[src/rtl/serializer_arbiter.sv]
// Round-robin arbiter sharing one serializer among N_REQ requesters.
// One word is issued per grant; the next grant waits for the serializer busy pulse to finish.
module serializer_arbiter #(
  parameter int unsigned N_REQ    = 4,
  parameter int unsigned DATA_W   = 16,
  parameter int unsigned MOD_W    = 4,
  parameter int unsigned BUSY_TMO = 4
) (
  input  logic                      clk_i,
  input  logic                      srst_i,
  input  logic [N_REQ*DATA_W-1:0]   req_data_i,
  input  logic [N_REQ*MOD_W-1:0]    req_mod_i,
  input  logic [N_REQ-1:0]          req_val_i,
  output logic [N_REQ-1:0]          req_ready_o,
  output logic [DATA_W-1:0]         ser_data_o,
  output logic [MOD_W-1:0]          ser_mod_o,
  output logic                      ser_val_o,
  input  logic                      ser_busy_i,
  output logic [$clog2(N_REQ)-1:0]  grant_id_o,
  output logic                      busy_o,
  output logic                      drop_o,
  output logic                      tmo_o
);

  localparam int unsigned IdW  = $clog2(N_REQ);
  localparam int unsigned CntW = $clog2(BUSY_TMO + 1);

  typedef enum logic [1:0] {StIdle, StIssue, StWaitB, StWaitD} state_e;

  state_e            state_q, state_d;
  logic [IdW-1:0]    ptr_q, ptr_d;
  logic [IdW-1:0]    id_q, id_d;
  logic [DATA_W-1:0] data_q, data_d;
  logic [MOD_W-1:0]  mod_q, mod_d;
  logic [CntW-1:0]   cnt_q, cnt_d;
  logic              drop_q, drop_d;
  logic              tmo;

  logic [IdW-1:0]    pick;
  logic              pick_vld;
  int unsigned       rr_idx;
  logic [DATA_W-1:0] sel_data;
  logic [MOD_W-1:0]  sel_mod;
  logic              can_grant;
  logic              xfer;
  logic              is_drop;

  // First valid requester at or after the pointer, wrapping around.
  always_comb begin
    pick     = ptr_q;
    pick_vld = 1'b0;
    rr_idx   = 0;
    for (int unsigned k = 0; k < N_REQ; k++) begin
      rr_idx = (32'(ptr_q) + k) % N_REQ;
      if (!pick_vld && req_val_i[rr_idx]) begin
        pick     = IdW'(rr_idx);
        pick_vld = 1'b1;
      end
    end
  end

  always_comb begin
    sel_data = '0;
    sel_mod  = '0;
    for (int unsigned r = 0; r < N_REQ; r++) begin
      if (pick == IdW'(r)) begin
        sel_data = req_data_i[r*DATA_W +: DATA_W];
        sel_mod  = req_mod_i[r*MOD_W +: MOD_W];
      end
    end
  end

  assign can_grant = (state_q == StIdle) && !ser_busy_i && !srst_i;
  assign xfer      = can_grant && pick_vld;
  assign is_drop   = (sel_mod == MOD_W'(1)) || (sel_mod == MOD_W'(2));

  always_comb begin
    req_ready_o = '0;
    if (xfer) begin
      req_ready_o[pick] = 1'b1;
    end
  end

  always_comb begin
    state_d = state_q;
    ptr_d   = ptr_q;
    id_d    = id_q;
    data_d  = data_q;
    mod_d   = mod_q;
    cnt_d   = cnt_q;
    drop_d  = 1'b0;
    tmo     = 1'b0;
    unique case (state_q)
      StIdle: begin
        if (xfer) begin
          id_d    = pick;
          data_d  = sel_data;
          mod_d   = sel_mod;
          ptr_d   = (pick == IdW'(N_REQ - 1)) ? '0 : pick + 1'b1;
          drop_d  = is_drop;
          state_d = is_drop ? StIdle : StIssue;
        end
      end
      StIssue: begin
        state_d = StWaitB;
        cnt_d   = '0;
      end
      StWaitB: begin
        if (ser_busy_i) begin
          state_d = StWaitD;
        end else if (cnt_q == CntW'(BUSY_TMO - 1)) begin
          state_d = StIdle;
          tmo     = 1'b1;
        end else begin
          cnt_d = cnt_q + 1'b1;
        end
      end
      StWaitD: begin
        if (!ser_busy_i) begin
          state_d = StIdle;
        end
      end
      default: state_d = StIdle;
    endcase
  end

  always_ff @(posedge clk_i) begin
    if (srst_i) begin
      state_q <= StIdle;
      ptr_q   <= '0;
      id_q    <= '0;
      data_q  <= '0;
      mod_q   <= '0;
      cnt_q   <= '0;
      drop_q  <= 1'b0;
    end else begin
      state_q <= state_d;
      ptr_q   <= ptr_d;
      id_q    <= id_d;
      data_q  <= data_d;
      mod_q   <= mod_d;
      cnt_q   <= cnt_d;
      drop_q  <= drop_d;
    end
  end

  assign ser_val_o  = (state_q == StIssue);
  assign ser_data_o = data_q;
  assign ser_mod_o  = mod_q;
  assign grant_id_o = id_q;
  assign busy_o     = (state_q != StIdle);
  assign drop_o     = drop_q;
  // Timeout fires on the last waiting cycle, as the FSM falls back to idle.
  assign tmo_o      = tmo && !srst_i;

endmodule

[config.mk]
export PLATFORM = asap7
export DESIGN_NAME = serializer_arbiter
export DESIGN_NICKNAME = d
export VERILOG_FILES = /design/src/rtl/serializer_arbiter.sv
export SDC_FILE = /design/constraint.sdc
export NUM_CORES = 1
export LEC_CHECK = 0
export BUFFER_PORTS_ARGS = -buffer_cell BUFx4_ASAP7_75t_R
export CORE_ASPECT_RATIO = 0.5
export CORE_MARGIN = 1
export CORE_UTILIZATION = 41
export CORNER = WC
export CTS_CLUSTER_SIZE = 16
export DETAILED_ROUTE_END_ITERATION = 7
export GPL_ROUTABILITY_DRIVEN = 0
export GPL_TIMING_DRIVEN = 0
export PLACE_DENSITY_LB_ADDON = 0.2
export SKIP_LAST_GASP = 1
export SYNTH_ARGS = -nofsm -noshare
export SYNTH_HDL_FRONTEND = slang
export SYNTH_SLANG_ARGS = --single-unit
[constraint.sdc]
# times in ps, capacitances in fF
create_clock -name clk_i -period 460 [get_ports clk_i]
set_input_delay 0 -clock clk_i [delete_from_list [all_inputs] [get_ports clk_i]]
set_output_delay 0 -clock clk_i [all_outputs]
set_load 3 [all_outputs]
Yosys cells after proc, flatten, opt, wreduce, memory -nomap -nowiden

Cells that the tools add are included.

$add $sub $neg: 5
Bitwise logic cells: 2
Reductions and logical operators: 22
Mux-type cells: 39
Magnitude comparators: 6
Eq/ne operators: 14

Operators by type and width:

| kind                | count |
|---|---|
| $mux 16             | 4 |
| $mux 4              | 5 |
| $mux 2              | 8 |
| $lt 2x3->1 const B  | 5 |
| $mux 1              | 13 |
| $bmux 1 s2          | 4 |
| $eq 2x2->1 const B  | 4 |
| $logic_and 1x1->1   | 8 |
| $ne 2x2->1 const B  | 4 |
| $pmux 2 s4          | 1 |
| $mux 3              | 2 |
| $pmux 3 s2          | 1 |
| $reduce_and 3->1    | 2 |
| $logic_not 1->1     | 5 |
| $add 2x1->2 const B | 2 |
| $add 2x2->2 const B | 2 |
| $eq 2x1->1 const B  | 2 |
| $eq 4x1->1 const B  | 1 |
| $eq 4x2->1 const B  | 1 |
| $logic_not 2->1     | 2 |
| $reduce_bool 2->1   | 2 |
| $add 3x1->3 const B | 1 |
| $eq 3x2->1 const B  | 1 |
| $ne 3x3->1 const B  | 1 |
| 6 further kinds     | 7 |

Flip-flop bits (word level): 30
Logic and storage cells: 95
Output and inout bits: 30
Bits of input ports: 87

Logic depth before layout (Yosys ltp)

Gate-level depths: netlist of run 1.

Depth in word-level cells: 22
Depth in mapped cells: 9
Depth with buffers taken out: 7

Worst setup path after synthesis of run 1

No wires, ideal clock.

Kind: register to register
Start: reg ptr_q[1]
End: reg state_q[0]
Path buffers: 1
Arrival: 441.5 ps
Path slack: -9.8 ps
Required time: 431.7 ps
Setup time: 28.3 ps
Cell stages (with the launch flop): 9
Clock period less this slack: 469.8 ps
Path through: DFFHQNx1 BUFx6f INVx2 AO32x1 AO21x2 OR5x2 OA211x2 XNOR2x1 OA21x2

Word-level cells in the longest chain between the ends: 22
Elaborated cells between the ends (all ways): 41

Ends and longest elaborated chain:

| element                                                              | RTL line | RTL |
|---|---|---|
| start: declaration                                                   | 31       | `logic [IdW-1:0] ptr_q, ptr_d;` |
| start signal: assignment                                             | 138      | `ptr_q <= ptr_d;` |
| parallel branches: the longest is 22 deep, another holds $add 2x1->2 | --       |  |
| end signal: assignment                                               | 129      | `state_q <= StIdle;` |
| end signal: assignment                                               | 137      | `state_q <= state_d;` |
| end: declaration                                                     | 30       | `state_e state_q, state_d;` |

Parallel ways; which one is timed is not known. The select of a mux whose other input is x is not followed.
A chain may end at the register's enable or synchronous reset.

Worst setup path after layout of run 1

Ends and elaborated chain as after synthesis.

==> impl_metrics.tcl, run 1 <==
set metrics [dict create \
    grt_pass1_wl_um 1500 \
    r2r.worst_path.cells 9 \
    skew_ps 4.69 \
    drt-pass1-iter-count 4 \
    clock_latency_ps 78 \
    port_buffers 116 \
    worstPathMaxFanout 7 \
    synth_area_sq_um 33.0 \
    fp.dieW_um 14.7 \
    setup_viol 22 \
    cts.clk_slew.worst_paths_ps 31 \
    grt_pass1_vias 3291 \
    slew_headroom_pct 69.9 \
    syn_to_final_growth_pct 52.9 \
    post-route-cell-area_sq_um 50.4 \
    die_h_um 8.34 \
    timing.reg2reg.setup_slack_ps -14 \
    synthDistinctLibCells 29 \
    min_to "drop_o$_SDFF_PP0_" \
    cts-root-buf "BUFx4" \
    drt-vias-per-instance 7.20 \
    htreeDepth 2 \
    initial_core_util_pct 42.0 \
    dpl_cell_area_sq_um 46.2 \
    cp-start-kind "flop" \
    power_density_nw_per_um2 5860 \
    slew_viol_final 0 \
    end_kind "flop" \
    antenna_cells 0 \
    drc 0 \
    detail-route-antenna-nets 0 \
    layout_commonest_cell "BUFx4" \
    rsz0062_at_grt "yes" \
    path_common_cell "OA21x2" \
    grtUsageTotal_pct 9.67 \
    reg2reg_from "ptr_q[1]$_SDFFE_PP0P_" \
    drt_iter0_drc 84 \
    tightest_slew_ps 96.5 \
    dr_wl_m3_um 404 \
    dp_hpwl_um 789 \
    syn_avg_cell_area_sq_um 0.114 \
    violations "setup timing" \
    m4_length_um 136 \
    rows 23 \
    timing.critical_path.arrival_ps 550 \
    syn-num-nets 377 \
    cpMaxStageDelayCell "DFFHQNx1" \
    grt-ovfl-total 0 \
    wl_m2_um 357 \
    cts_buffer_depth 2 \
    fmax_mhz 2110 \
    hold_viol 0 \
    finalCritPeriodShare_pct 103 \
    worstReg2RegEnd "state_q[0]$_SDFFE_PP0P_" \
    crit_type "reg2reg" \
    worstPathCellList "BUFx6f -> INVx4 -> AO32x1 -> AO21x2 -> BUFx2 -> OA21x2 -> OA211x2 -> OR4x1 -> OA21x2" \
    outcome "finished, violations left" \
    fin_crit_ps 474 \
    min_path_cells 4 \
    coreArea_sq_um 78.5 \
    p_total_mw 0.295 \
    nNetsFinal 522 \
    cts_buffers 5 \
    drive_gt1_share_pct 53.7 \
    grt_max_degree 11 \
    p_leak_nw 686 \
    cts_tree "built" \
    yosysWarnings 1 \
    worstHoldStart "ser_busy_i" \
    cts_sinks 30 \
    most-common-layout-cells "BUFx4, AO21x1, INVx1" \
    synth_seq_cells 30 \
    max_stage_delay_ps 89 \
    dieArea_sq_um 122 \
    routedWlPerCell_um 2.05 \
    ys_seq_area_share_pct 26.5 \
    worst_slack_ps -13.8 \
    routed_wl_um 988 \
    via_count 3468 \
    irDropWorstVdd_uv 2670 \
    pin_count 117 \
    syn_inst 290 \
    maxCapViolCount 0 \
    hold_path.class "in2reg" \
    cp.required_ps 536 \
]
## layer usage
metal / vias up / share of wire [%] / global-route usage [%]
M1: 1349 / - / -
M2: 1746 / 36 / 20.9
M3: 283 / 41 / 17.3
M4: 90 / 14 / 4.27
M5: 0 / 9.1 / 5.17
M6: 0 / 0 / 0
M7: - / 0 / 0
## flip-flops by register name (all words and copies together), names as in the netlist
register and count:
drop_o 1, ptr_q 2, state_q 2, cnt_q 3, ser_data_o 16, grant_id_o 2, ser_mod_o 4
## cell families after synthesis
kind of cell / after synthesis / share of synthesized area (%)
buffers and inverters: 60 / 10.7
and+or+nand+nor: 87 / 24.0
DFF: 30 / 26.5
xor gates and xnor gates: 1 / 0.531
AOI/OAI and AO/OA: 112 / 38.3
## per-stage QoR
stage	setup TNS, ps	setup slack [ps]	util (%)	hold WS (ps)	cells
4_1_cts	-84.9	-10.9	63.3	6.80	479
2_1_floorplan	-10.2	-8.77	-	10.1	290
3_3_place_gp	-438	-38.2	58.9	52.4	452
3_5_place_dp	-460	-39.6	58.9	51.8	452
5_1_grt	-439	-24.2	64.3	7.43	482
6_report	-147	-13.8	64.3	9.59	482
## layout make-up
class	count	area, sq um
plain buffers	24	2.22
clock buffers	8	1.27
fillers	432	28.0
inverters	34	1.53
multi-input cells	201	21.2
flip-flops and latches	30	8.75
well taps	46	1.34
repair buffers	139	14.2
## timing repair
action | CTS | global route
hold buffers | 2 | 0
gates resized for setup | 27 | 15
endpoints found under the setup margin | 23 | 25
setup buffers | 19 | 1
pin swaps | 16 | 12
endpoints found under the hold margin | 4 | 0
cloned | 0 | 2
## synth_stat cells
| cell | instances | area, sq um |
|---|---|---|
| AO21x1 | 37 | 3.24 |
| INVx1 | 33 | 1.44 |
| AND3x1 | 30 | 2.62 |
| DFFHQNx1 | 30 | 8.75 |
| OA211x2 | 22 | 2.57 |
| BUFx2 | 21 | 1.53 |
| OA21x2 | 20 | 2.04 |
| AO221x1 | 16 | 2.33 |
| OR3x1 | 16 | 1.40 |
| NOR2x1 | 14 | 1.22 |
| NAND2x1 | 10 | 0.875 |
| AND2x2 | 5 | 0.437 |
| AO32x1 | 5 | 0.583 |
| AOI21x1 | 5 | 0.583 |
| AO211x2 | 4 | 0.933 |
| BUFx3 | 4 | 0.350 |
| OR4x1 | 3 | 0.306 |
| OR2x2 | 2 | 0.175 |
| OR5x1 | 2 | 0.233 |
| OR5x2 | 2 | 0.262 |
| AND4x1 | 1 | 0.102 |
| AND5x1 | 1 | 0.117 |
| AO21x2 | 1 | 0.102 |
| AO22x1 | 1 | 0.131 |
| BUFx6f | 1 | 0.146 |
| INVx2 | 1 | 0.0583 |
| NAND2x2 | 1 | 0.146 |
| OAI21x1 | 1 | 0.117 |
| XNOR2x1 | 1 | 0.175 |
## critical path, delay by kind of cell, from the launching register on
family,cells,cell delay [ps]
AO/OA/AOI/OAI,5,236
flip-flops,1,89
buffers and inverters,3,85
AND/OR/NAND/NOR,1,60
## power by group
part / internal, mW / switching, mW / total, mW / leakage [nW]
Combinational: 0.0845 / 0.0669 / 0.152 / 579
Clock: 0.0425 / 0.0221 / 0.0647 / 24.3
Sequential: 0.0743 / 0.00427 / 0.0787 / 83.2
## worst max path at each step
stage                               to                  start  slack, ps  cells after the start
2_1_floorplan  state_q[0]$_SDFFE_PP0P_  ptr_q[1]$_SDFFE_PP0P_         -9                      9
3_3_place_gp   state_q[0]$_SDFFE_PP0P_  ptr_q[1]$_SDFFE_PP0P_        -38                      9
3_5_place_dp   state_q[0]$_SDFFE_PP0P_  ptr_q[1]$_SDFFE_PP0P_        -40                      9
4_1_cts        state_q[0]$_SDFFE_PP0P_  ptr_q[1]$_SDFFE_PP0P_        -11                      9
5_1_grt                 req_ready_o[1]  ptr_q[1]$_SDFFE_PP0P_        -24                      8
6_report       state_q[0]$_SDFFE_PP0P_  ptr_q[1]$_SDFFE_PP0P_        -14                      9
Power figures use the tool's default switching activity.
==> run 2, diff against run 1 <==
--- a/config.mk
+++ b/config.mk
@@ -14,7 +14,8 @@
 export DETAILED_ROUTE_END_ITERATION = 7
 export GPL_ROUTABILITY_DRIVEN = 0
 export GPL_TIMING_DRIVEN = 0
-export PLACE_DENSITY_LB_ADDON = 0.2
+export PLACE_DENSITY = 0.74
+export SETUP_SLACK_MARGIN = 15.0
 export SKIP_LAST_GASP = 1
 export SYNTH_ARGS = -nofsm -noshare
 export SYNTH_HDL_FRONTEND = slang
==> impl_metrics.tcl, run 2 (synthesis results as in run 1) <==
set metrics [dict create \
    cts_sinks 30 \
    power_frac_clock_pct 14.8 \
    worst_slack_ps -18.7 \
    clock_latency_ps 78 \
    skew_ps 4.16 \
    seq_power_share_pct 29.0 \
    busiest_layer "M2" \
    fp.dieW_um 14.7 \
    finalCritPeriodShare_pct 104 \
    drt_iter0_drc 88 \
    dpl_cell_area_sq_um 46.4 \
    grt_pass1_vias 3320 \
    fin_crit_ps 479 \
    violations "setup timing" \
    tns_ps -241 \
    setup_viol 21 \
    sw_frac_of_total_pct 33.8 \
    dieArea_sq_um 122 \
    most-common-layout-cells "BUFx4, AO21x1, INVx1" \
    coreArea_sq_um 78.5 \
    slew_viol_final 0 \
    timing.hold.ws_ps 14.0 \
    slew_headroom_pct 68.7 \
    cts_buffer_depth 2 \
    hold_path.class "in2reg" \
    antenna_cells 0 \
    cts.clk_slew.worst_paths_ps 29 \
    initial_core_util_pct 42.0 \
    cts-root-buf "BUFx4" \
    layout_commonest_cell "BUFx4" \
    cp.required_ps 536 \
    tightest_slew_ps 100 \
    drc 0 \
    grtUsageTotal_pct 9.89 \
    nNetsFinal 520 \
    die_h_um 8.34 \
    grt_use_m2_pct 21.7 \
    p_leak_nw 668 \
    use_m3_pct 17.5 \
    via_count 3466 \
    p_int_mw 0.179 \
    grt_max_degree 11 \
    hold_viol 0 \
    crit_type "reg2reg" \
    htreeDepth 2 \
    fillers 443 \
    drt-pass1-iter-count 4 \
    place_ws_ps -41.9 \
    end_kind "flop" \
    drive_gt1_share_pct 52.9 \
    fmax_mhz 2090 \
    dp_hpwl_um 793 \
    irDropWorstVdd_uv 2510 \
    pin_count 117 \
    timing.critical_path.arrival_ps 554 \
    grt-ovfl-total 0 \
    routed_wl_um 1010 \
    cts_buffers 5 \
    switchingPower_mw 0.0920 \
    largest_reg_flops 16 \
    rows 23 \
    power_density_nw_per_um2 5470 \
    fin_util_pct 63.3 \
    use_m4_pct 3.62 \
    cp-start-kind "flop" \
    syn_to_final_growth_pct 50.6 \
    port_buffers 116 \
    power_frac_comb_pct 56.2 \
    outcome "finished, violations left" \
    rsz0062_at_grt "yes" \
    detail-route-antenna-nets 0 \
    post-route-cell-area_sq_um 49.7 \
    grt_pass1_wl_um 1530 \
    worstPathMaxFanout 6 \
    drt-vias-per-instance 7.24 \
    cts_tree "built" \
    maxCapViolCount 0 \
    routedWlPerCell_um 2.11 \
]
==> run 2: power groups by stage <==
stage	registers, mW	clock network, mW	logic (mW)
after detailed placement	0.0813	0	0.136
final	0.0790	0.0402	0.153
after CTS	0.0789	0.0405	0.145
after global routing	0.0793	0.0424	0.159
after global placement	0.0812	0	0.134
after floorplan	0.0807	0	0.0940
==> run 2: timing repair <==
item / 4_1_cts / 5_1_grt
endpoints found under the hold margin: 4 / 0
cloned: 0 / 1
hold buffers: 2 / 0
pin swaps: 19 / 4
setup buffers: 13 / 5
resized for setup: 18 / 10
setup endpoints to repair: 28 / 24
==> run 2: path summary, 6_finish.rpt <==
check	start	end	cells past startpoint	slack [ps]
setup / recovery	ptr_q[1]$_SDFFE_PP0P_	state_q[0]$_SDFFE_PP0P_	8	-19
hold / removal	ser_busy_i	ptr_q[1]$_SDFFE_PP0P_	4	14
setup reg to reg	ptr_q[1]$_SDFFE_PP0P_	state_q[0]$_SDFFE_PP0P_	8	-19
hold reg to reg	grant_id_o[1]$_SDFFE_PP0P_	grant_id_o[1]$_SDFFE_PP0P_	2	102
==> run 2: critical path, cell delays in order (launching register included) <==
cell,delay [ps]
DFFHQNx1,90
OR3x1,50
AND3x1,30
AO21x1,37
BUFx3,36
OR5x1,67
OA211x2,66
OR4x1,62
OA21x2,38
==> run 2: routing by layer <==
metal	part of all wire (%)	vias up	wire, um
M6	0	0	0
M3	43	260	435
M5	10	2	104
M1	-	1343	-
M2	36	1762	368
M4	10	99	104
M7	0	-	0
==> run 2: layout make-up <==
cell class                      instances  area [sq um]  share of cell area [%]
Clock inverter                          1        0.0729                   0.147
Clock buffer                            6         0.627                    1.26
Timing Repair Buffer                  137          14.0                    28.1
Buffer                                 25          2.52                    5.08
Inverter                               34          1.52                    3.05
Sequential cell                        30          8.75                    17.6
Multi-Input combinational cell        200          20.9                    42.0
Tap cell                               46          1.34                    2.70
==> run 2: per-stage QoR <==
stage | power [mW] | cells
after detailed placement | 0.217 | 452
final | 0.272 | 479
after global routing | 0.280 | 479
after CTS | 0.265 | 473
after floorplan | 0.175 | 290
after global placement | 0.215 | 452
==> run 3, diff against run 2 <==
--- a/config.mk
+++ b/config.mk
@@ -5,6 +5,7 @@
 export SDC_FILE = /design/constraint.sdc
 export NUM_CORES = 1
 export LEC_CHECK = 0
+export ABC_AREA = 1
 export BUFFER_PORTS_ARGS = -buffer_cell BUFx4_ASAP7_75t_R
 export CORE_ASPECT_RATIO = 0.5
 export CORE_MARGIN = 1
@@ -14,7 +15,7 @@
 export DETAILED_ROUTE_END_ITERATION = 7
 export GPL_ROUTABILITY_DRIVEN = 0
 export GPL_TIMING_DRIVEN = 0
-export PLACE_DENSITY = 0.74
+export PLACE_DENSITY = 0.73
 export SETUP_SLACK_MARGIN = 15.0
 export SKIP_LAST_GASP = 1
 export SYNTH_ARGS = -nofsm -noshare
==> constraint.sdc (replaced) <==
# times in ps, capacitances in fF
create_clock -name clk_i -period 460 [get_ports clk_i]
set_input_delay 23 -clock clk_i [delete_from_list [all_inputs] [get_ports clk_i]]
set_output_delay 23 -clock clk_i [all_outputs]
set_load 3 [all_outputs]
==> impl_metrics.tcl, run 3 <==
set metrics [dict create \
    outcome "finished, violations left" \
    violations "setup timing" \
    cp.required_ps 517 \
    hold_viol 0 \
    detail-route-antenna-nets 0 \
    cp-start-kind "flop" \
    syn_to_final_growth_pct 46.3 \
    drt-vias-per-instance 6.40 \
    port_buffers 116 \
    ys_async_sr_fraction_pct 0 \
    yosys-top-cells-count "INVx1, DFFHQNx1, NOR2x1, AO22x1, OA21x2" \
    synth_area_sq_um 36.2 \
    most-common-layout-cells "BUFx4, INVx1, DFFHQNx1" \
    slew_headroom_pct 62.4 \
    routed_wl_um 908 \
    drt-pass1-iter-count 2 \
    largest_reg_flops 16 \
    synth_seq_cells 30 \
    fillers 444 \
    setup_viol 31 \
    maxCapViolCount 0 \
    worstPathMaxFanout 9 \
    dpl_cell_area_sq_um 50.1 \
    netlist_top_cells_area "DFFHQNx1, AO22x1, OAI21x1" \
    timing.critical_path.arrival_ps 683 \
    r2r.worst_path.cells 16 \
    grt_max_degree 11 \
    cts_sinks 30 \
    synth_top_area_share_pct 24.1 \
    coreArea_sq_um 85.7 \
    syn_avg_cell_area_sq_um 0.117 \
    cts.clk_slew.worst_paths_ps 29 \
    rsz0062_at_grt "yes" \
    finalNonFillerCells 504 \
    end_kind "flop" \
    crit_type "reg2reg" \
    yosysMostFrequentCell "INVx1" \
    cts_buffer_depth 2 \
    placed_cells 473 \
    htreeDepth 2 \
    yosysWarnings 1 \
    routedWlPerCell_um 1.80 \
    cts-root-buf "BUFx4" \
    dieArea_sq_um 132 \
    rows 24 \
    tns_ps -4143 \
    antenna_cells 0 \
    slew_viol_final 0 \
    drt_iter0_drc 26 \
    via_count 3225 \
    grt_pass1_wl_um 1450 \
    syn-num-nets 396 \
    multiInputGateArea_sq_um 23.1 \
    ys_seq_area_share_pct 24.1 \
    initial_core_util_pct 42.3 \
    wl_m2_um 306 \
    dr_wl_m3_um 431 \
    die_h_um 8.65 \
    nNetsFinal 543 \
    pin_count 117 \
    dp_hpwl_um 753 \
    clock_latency_ps 77 \
    worst_slack_ps -166 \
    syn_inst 309 \
    post-route-cell-area_sq_um 53.0 \
    timing.hold.ws_ps 13.9 \
    layout_commonest_cell "BUFx4" \
    grtUsageTotal_pct 8.55 \
    tightest_slew_ps 120 \
    drive_gt1_share_pct 50.7 \
    fin_crit_ps 626 \
    fp.dieW_um 15.3 \
    m4_length_um 64 \
    netlist.top_cell.by_area "DFFHQNx1" \
    fmax_mhz 1600 \
    grt-ovfl-total 0 \
    drc 0 \
    cts_tree "built" \
    synth_top_flop_cell "DFFHQNx1" \
    synthDistinctLibCells 33 \
    cts_buffers 5 \
    seqCellArea_sq_um 8.75 \
    hold_path.class "in2reg" \
    skew_ps 3.56 \
    finalCritPeriodShare_pct 136 \
    min_path_cells 4 \
    grt_pass1_vias 3347 \
]
-- run 3: cell count changes after synthesis, sizes merged, moves of 11 or more --
cell,previous run,this run
AND3,30,3
AO21,38,22
AO22,1,24
AO221,16,0
BUF,26,15
INV,34,63
NOR2,14,36
OA211,22,3
OAI21,1,23
OR3,16,2
-- run 3: worst max-delay path: stages (launching register included) --
cell	delay, ps
DFFHQNx1	84
BUFx12	51
XOR2x2	67
OAI21x1	32
NAND2x2	34
BUFx6f	34
NAND3x1	13
NAND2x1	19
NAND2x1	21
NAND2x2	36
OAI21x1	56
NOR2x1	25
AO21x1	31
NOR2x1	24
NAND2x1	36
OAI21x1	22
AOI21x1	19
-- run 3: what timing repair did --
item,in CTS,in global routing
hold endpoints to repair,1,0
setup buffers,20,3
hold buffers,1,0
endpoints found under the setup margin,31,31
pin swaps,20,12
gates resized for setup,9,1
-- run 3: cell families after synthesis --
| group | Yosys count | synth area share (%) |
|---|---|---|
| simple gates | 83 | 25.0 |
| flops | 30 | 24.1 |
| xor+xnor | 3 | 1.41 |
| compound gates | 115 | 36.2 |
| buf+inv | 78 | 13.3 |
-- run 3: per-stage QoR --
step,setup WS (ps),util [%]
2_1_floorplan,-138,-
3_3_place_gp,-177,58.5
3_5_place_dp,-184,58.5
4_1_cts,-169,61.4
5_1_grt,-193,61.9
6_report,-166,61.9
-- run 3: metal layers --
layer / track usage, % / share of wire (%) / up-vias
M1: - / - / 1310
M2: 15.7 / 34 / 1613
M3: 17.6 / 47 / 182
M4: 2.40 / 7.0 / 120
M5: 5.98 / 12 / 0
M6: 0 / 0 / 0
M7: 0 / 0 / -
-- run 3: path summary, 6_finish.rpt --
| path | from | end | slack [ps] |
|---|---|---|---|
| hold reg to reg | ser_mod_o[1]$_SDFFE_PP0P_ | ser_mod_o[1]$_SDFFE_PP0P_ | 78 |
| setup / recovery | ptr_q[0]$_SDFFE_PP0P_ | state_q[0]$_SDFFE_PP0P_ | -166 |
| hold / removal | srst_i | ser_mod_o[1]$_SDFFE_PP0P_ | 14 |
| setup reg to reg | ptr_q[0]$_SDFFE_PP0P_ | state_q[0]$_SDFFE_PP0P_ | -166 |
-- run 3: area by class of cell --
type	instances	share of cell area (%)
Buffer	15	4.29
Clock buffer	7	1.24
Inverter	63	5.63
Multi-Input combinational cell	201	43.5
Sequential cell	30	16.5
Tap cell	48	2.64
Timing Repair Buffer	140	26.2
Power of run 3 is not shown: default switching activity piles up to over one toggle a cycle in this logic, so the estimate is an artifact.
